<file path="config.mk">
export PLATFORM = asap7
export DESIGN_NAME = simon_key_schedule
export DESIGN_NICKNAME = d
export VERILOG_FILES = /design/src/rtl/simon_key_schedule.sv
export SDC_FILE = /design/constraint.sdc
export NUM_CORES = 2
export LEC_CHECK = 0
export ABC_AREA = 1
export CORE_MARGIN = 1.5
export CORE_UTILIZATION = 42
export CORNER = BC
export CTS_BUF_LIST = BUFx4_ASAP7_75t_R BUFx8_ASAP7_75t_R
export DETAILED_ROUTE_END_ITERATION = 7
export DONT_BUFFER_PORTS = 1
export PLACE_DENSITY = 0.68
export REMOVE_ABC_BUFFERS = 1
export SYNTH_ARGS = -nofsm -noshare
export SYNTH_HDL_FRONTEND = slang
export SYNTH_SLANG_ARGS = --single-unit
export TNS_END_PERCENT = 100
</file>
<file path="constraint.sdc">
# times in ps, capacitances in fF
create_clock -name clk -period 755 [get_ports clk]
set_input_delay 151 -clock clk [delete_from_list [all_inputs] [get_ports clk]]
set_output_delay 151 -clock clk [all_outputs]
set_load 0.5 [all_outputs]
</file>
<file path="src/rtl/simon_key_schedule.sv">
// SIMON key expansion engine: loads an M-word master key, generates T round keys
// one per cycle into a local store, then serves reads by round index with one cycle of latency.
module simon_key_schedule #(
  parameter int N = 48,
  parameter int M = 2
) (
  input  logic           clk,
  input  logic           rst,
  input  logic           start,
  input  logic [N*M-1:0] key,
  input  logic [6:0]     i,
  output logic [N-1:0]   key_i,
  output logic           ready
);

  function automatic int calc_t(int n, int m);
    case (n)
      16:      return 32;
      24:      return 36;
      32:      return (m == 3) ? 42 : 44;
      48:      return (m == 2) ? 52 : 54;
      default: return (m == 2) ? 68 : (m == 3) ? 69 : 72;
    endcase
  endfunction

  function automatic int calc_zsel(int n, int m);
    case (n)
      16:      return 0;
      24:      return (m == 3) ? 0 : 1;
      32:      return (m == 3) ? 2 : 3;
      48:      return (m == 2) ? 2 : 3;
      default: return (m == 2) ? 2 : (m == 3) ? 3 : 4;
    endcase
  endfunction

  // Literals are written leftmost-first; the result is flipped so bit j is sequence element j.
  function automatic logic [61:0] zseq(int s);
    logic [61:0] z, r;
    case (s)
      0:       z = 62'b11111010001001010110000111001101111101000100101011000011100110;
      1:       z = 62'b10001110111110010011000010110101000111011111001001100001011010;
      2:       z = 62'b10101111011100000011010010011000101000010001111110010110110011;
      3:       z = 62'b11011011101011000110010111100000010010001010011100110100001111;
      default: z = 62'b11010001111001101011011000100000010111000011001010010011101111;
    endcase
    for (int j = 0; j < 62; j++) r[j] = z[61-j];
    return r;
  endfunction

  localparam int          T    = calc_t(N, M);
  localparam int          ZSEL = calc_zsel(N, M);
  localparam int          AW   = $clog2(T);
  localparam logic [61:0] Z    = zseq(ZSEL);

  function automatic logic [N-1:0] ror(logic [N-1:0] x, int r);
    return (x >> r) | (x << (N - r));
  endfunction

  typedef enum logic [1:0] {S_IDLE, S_BUSY, S_DONE} state_t;

  state_t              state;
  logic [N-1:0]        ks [T];
  logic [M-1:0][N-1:0] win;   // win[0] = k[cnt-M] ... win[M-1] = k[cnt-1]
  logic [6:0]          cnt;
  logic [5:0]          zidx;
  logic [N-1:0]        a, tmp, nk;

  assign a   = ror(win[M-1], 3) ^ ((M == 4) ? win[1] : '0);
  assign tmp = a ^ ror(a, 1);
  // XOR with the z bit and 3 collapses to: bit1 flipped, bit0 flipped unless z is set.
  assign nk  = ~win[0] ^ tmp ^ {{(N-2){1'b0}}, 1'b1, ~Z[zidx]};

  always_ff @(posedge clk) begin
    if (rst) begin
      state <= S_IDLE;
      ready <= 1'b0;
      key_i <= '0;
      cnt   <= '0;
      zidx  <= '0;
    end else begin
      key_i <= (ready && !start && i < 7'(T)) ? ks[i[AW-1:0]] : '0;
      case (state)
        S_BUSY: begin
          if (cnt == 7'(T)) begin
            state <= S_DONE;
            ready <= 1'b1;
          end else begin
            ks[cnt[AW-1:0]] <= nk;
            win  <= {nk, win[M-1:1]};
            cnt  <= cnt + 7'd1;
            zidx <= (zidx == 6'd61) ? 6'd0 : zidx + 6'd1;
          end
        end
        default: begin
          if (start) begin
            state <= S_BUSY;
            ready <= 1'b0;
            cnt   <= 7'(M);
            zidx  <= '0;
            win   <= key;
            for (int j = 0; j < M; j++) ks[j] <= key[j*N +: N];
          end
        end
      endcase
    end
  end

endmodule

</file>
* Word-level counts from Yosys, hierarchy flattened *
Memories as Yosys holds them, arrays and structs flattened. A register that Yosys moved wholly into a read port is not among the register bits.
Cells that the tools add are included.

word-level totals
  register bits = 112
  memory bits (writable) = 2,496
  memory bits (read-only) = 64
  output and inout port bits = 49
  word-level logic and storage cells = 65
  memories kept = 2

memories
  memory            depth  width  read ports  clocked after memory_dff  write ports  line  text
  ks                52     48     1           1                         2            62    logic [N-1:0] ks [T];
  (name not given)  64     1      1           1                         0            71    assign nk = ~win[0] ^ tmp ^ {{(N-2){1'b0}}, 1'b1, ~Z[zidx]};

operators by class
  $add $sub $neg = 2
  order comparisons = 2
  equal/unequal tests = 5
  muxes and demuxes = 30
  bitwise operators = 9
  reductions and logical operators = 9

operators with widths
  kind                                                        number
  2-to-1 mux 96 bit                                           3
  bitwise XOR 48 bit                                          2
  2-to-1 mux 48 bit                                           1
  NOT 48 bit                                                  1
  OR 45 x 48 -> 48 bit                                        1
  OR 47 x 48 -> 48 bit                                        1
  OR reduction 48 bit                                         1
  bitwise XOR 48 x 2 -> 48 bit                                1
  2-to-1 mux 6 bit                                            7
  2-to-1 mux 7 bit                                            3
  2-to-1 mux 1 bit                                            13
  adder 7 x 1 -> 7 bit, second input constant                 1
  equality test 7 x 6 -> 1 bit, second input constant         1
  less-than comparator 6 x 7 -> 1 bit, second input constant  1
  less-than comparator 7 x 6 -> 1 bit, second input constant  1
  adder 6 x 1 -> 6 bit, second input constant                 1
  equality test 6 bit, second input constant                  1
  2-to-1 mux 2 bit                                            3
  != test 2 bit, second input constant                        2
  AND reduction 2 bit                                         2
  NOT 1 bit                                                   3
  AND reduction 3 bit                                         1
  equality test 2 x 1 -> 1 bit, second input constant         1
  logical AND 1 bit                                           2
  other kinds (3)                                             3

* Logic depth before layout (Yosys ltp) *
  depth after elaboration = 7
  depth in mapped cells = 16
  depth with buffers taken out = 14

* Worst setup path after synthesis *
No wires, ideal clock.

  kind = input to register
  from = input rst
  to = memory ks[14][47]
  arrival time = 340.7 ps
  required time = 739.9 ps
  path slack = 399.2 ps
  stages on the path = 10
  path buffers = 4
  cells stage by stage = BUFx2 -> INVx1 -> NAND2x2 -> INVx2 -> AND3x1 -> BUFx3 -> NAND2x2 -> BUFx3 -> BUFx3 -> OA21x2

RTL lines
  item         line  text
  from (decl)  8     input logic rst,
  to (decl)    62

==> metrics.txt <==
leading area contributor after synthesis=DFFHQNx1; vias in the first global route=between 100k and 150k; combinational family with the most area after synthesis=compound AO/OA/AOI/OAI gates; Seq pwr share=0.433; post-synthesis adder-cell area fraction=0; Die H=between 60 and 70 um; Bufs on Longest Clock Path=4; antenna viol nets, final=0; grt M3 use=0.242; Placeable Area=roughly 0.0042 mm2; area of the mapped netlist=0.00177 mm2; setup bufs post-CTS=0; M4 usage=0.0317; total chip power=13.6 mW; busiest grt layer=M2; fin worst setup slack=roughly 210 ps; post-synthesis register bit count=around 2,700; share of the synthesized area in the top cell type=0.439; worst clock skew=7.76 ps; critical path fanouts, max=38; Clk network pwr share=0.346; global-route usage over all layers=0.121; cell family contributing the most delay on the critical path=simple AND/OR/NAND/NOR gates; total grt overflow=0; nets@finish=between 10,000 and 15,000; Cell Chain, Critical Path=INVx3 -> NOR2x2 -> INVx3 -> AOI21x1 -> NAND2x2 -> NOR2x2 -> BUFx3 -> AND2x4 -> BUFx3 -> NOR2x1 -> AO21x1; commonest non-fill, non-tap cells in the layout=AO21x1, DFFHQNx1, NOR2x1; GP Congestion=a little under 0.6; first-pass GRT wire length=68.5 mm; Diodes inserted=0; cts repair resizes=0; row cnt=between 200 and 250; hold buffers post-CTS=0; Critical Path AT=about 640 ps; setup TNS=0 ps; crit-path max cell delay=between 70 and 80 ps; Yosys warnings=1; fraction of synthesized cell area in xor and xnor cells=0.00927; Max VDD drop=between 4000 and 5000 uV; I/O Buffers=0; wirelength, routed=48.7 mm; Area Growth Syn to Fin=2.27%; CP bufs+invs=4; Int Power=9.23 mW; Switching Share=0.321; total CTS buffers=between 300 and 400; Yosys cell types=41; synthesized netlist cell count=13,800; final worst path period share=0.721; status=finished, violations left; fillers=~20,000; Max Fclk=around 1800 MHz; CP max-delay cell=NOR2x2; pin count of the biggest net entering global routing=roughly 120; CTS tree=built; synth top area cells=DFFHQNx1, AO21x1, NOR2x1, BUFx2, NAND2x1; Initial Util=0.422; Worst Hold Class=reg -> reg; Hold Fails Final Rpt=0; pre-CTS WS=~180 ps; Worst setup EP type=flip-flop; via count=approximately 120k; CP Class=reg -> reg; prevailing post-synth register cell=DFFHQNx1; # setup viols final=0; CP startpoint=ready$_SDFFE_PP0P_; HP Start=ks[1][39]$_DFFE_PP_; Die Wd=about 68 um; worst rel slew slack=-0.109; P per Cell Area=7520 mW/mm2; average size of a mapped cell=between 0.1 and 0.15 um2; failing checks=max-slew violations; minimum clock period=~540 ps; complex-gate fraction of the synthesized area=0.325; unrepaired setup endpoints after global routing=false; max-slew violations=57; MaxCap Viol Count=0; Simple-Gate Fraction of Synth Area=0.160; DRT iter0 DRCs=3,342; P_sw=about 4.4 mW; leakage power=around 1100 nW; die area=0.00460 mm2; Vias/cell=slightly below 9; share of cells above drive strength 1=0.146; DPL Wire Length=between 20 and 30 mm; WP data required=847 ps; clk slew on worst S/H paths=approximately 13 ps; commonest non-fill, non-tap cell in the layout=AO21x1; Routed wire per std cell=3.46 um; IO Pins=about 160; Async SR Flop Fraction=0; startpoint types=flip-flop; worst-skew pair later-pin latency=about 100 ps; Logic pwr share=0.221; register area share after synthesis=0.439; drt first pass iters=6; worst r2r src=ready$_SDFFE_PP0P_; Clock Sink Count=2,656; M2 GRT Util=0.285; CTS H-tree depth=5; measured slew at the worst slew-check pin=355 ps; drt drc=0; CTS Root Cell=BUFx8
-- synth_stat cells (4+ instances only) --
| master | number |
|---|---|
| AO21x1 | 4904 |
| DFFHQNx1 | 2656 |
| NOR2x1 | 2008 |
| BUFx2 | 1144 |
| NAND2x1 | 800 |
| OA21x2 | 675 |
| INVx1 | 368 |
| OAI21x1 | 304 |
| AND2x2 | 190 |
| BUFx3 | 179 |
| AND3x1 | 110 |
| AOI21x1 | 102 |
| XOR2x2 | 100 |
| AO221x1 | 87 |
| AOI22x1 | 48 |
| NOR2x2 | 31 |
| NAND2x2 | 19 |
| OAI22x1 | 18 |
| OA211x2 | 13 |
| BUFx6f | 11 |
| AO221x2 | 10 |
| OA22x2 | 10 |
| BUFx4f | 9 |
| NAND3x1 | 5 |
| INVx2 | 4 |
| NOR3x1 | 4 |
| OR3x1 | 4 |
-- per-stage QoR --
step                      hold slack (ps)   util  cell area, um2  cells
after CTS                            24.7  0.431            1800  14100
after global placement               34.4  0.411            1720  13500
after detailed placement             34.6  0.411            1720  13500
after global routing                 34.0  0.432            1810  14100
final                                35.0  0.432            1810  14100
after floorplan                      33.4      -            1660  12500
-- final timing paths --
check | to | slack, ps | depth (start not counted)
worst max register to register | ks[39][7]$_DFFE_PP_ | 211 | 11
worst max-delay path | ks[39][7]$_DFFE_PP_ | 211 | 11
worst min-delay path | ks[1][39]$_DFFE_PP_ | 35 | 1
worst min register to register | ks[1][39]$_DFFE_PP_ | 35 | 1
-- sequential cells by signal (all words and copies together), names as in the netlist, named ones only --
register,cells
zidx,6
ks,2496
key_i,48
win,96
cnt,7
state,1
ready,1
-- power by group through the flow --
stage          registers (mW)  logic, mW  clock network (mW)
2_1_floorplan            6.00       2.65                   0
3_3_place_gp             6.05       2.94                   0
3_5_place_dp             6.05       2.95                   0
4_1_cts                  5.88       2.95                4.69
5_1_grt                  5.89       3.09                4.86
6_report                 5.88       3.00                4.70
-- cell families (layout without fill, tap and decap cells) --
| kind of cell | Yosys count | after routing |
|---|---|---|
| buffers and inverters | 1724 | 1245 |
| DFF | 2656 | 2656 |
| and+or+nand+nor | 3182 | 3182 |
| xor gates and xnor gates | 102 | 102 |
| AOI/OAI and AO/OA | 6178 | 6178 |
-- per-layer routing --
| layer | share of wire | routed length, um | vias to the layer above |
|---|---|---|---|
| M7 | 0.00060 | 29 | - |
| M5 | 0.036 | 1770 | 26 |
| M4 | 0.12 | 5980 | 923 |
| M1 | - | - | 45200 |
| M2 | 0.37 | 17900 | 69100 |
| M6 | 0.00037 | 18 | 8 |
| M3 | 0.47 | 23000 | 8391 |
-- final cells by class --
class / instances / area (um2) / share of cell area
Sequential cell: 2656 / 774 / 0.429
Clock inverter: 39 / 2.90 / 0.00161
Clock buffer: 511 / 80.4 / 0.0446
Inverter: 374 / 16.7 / 0.00923
Timing Repair Buffer: 321 / 37.3 / 0.0207
Multi-Input combinational cell: 9462 / 873 / 0.483
Tap cell: 719 / 21.0 / 0.0116
No activity file was read; power rests on OpenSTA's default activity.
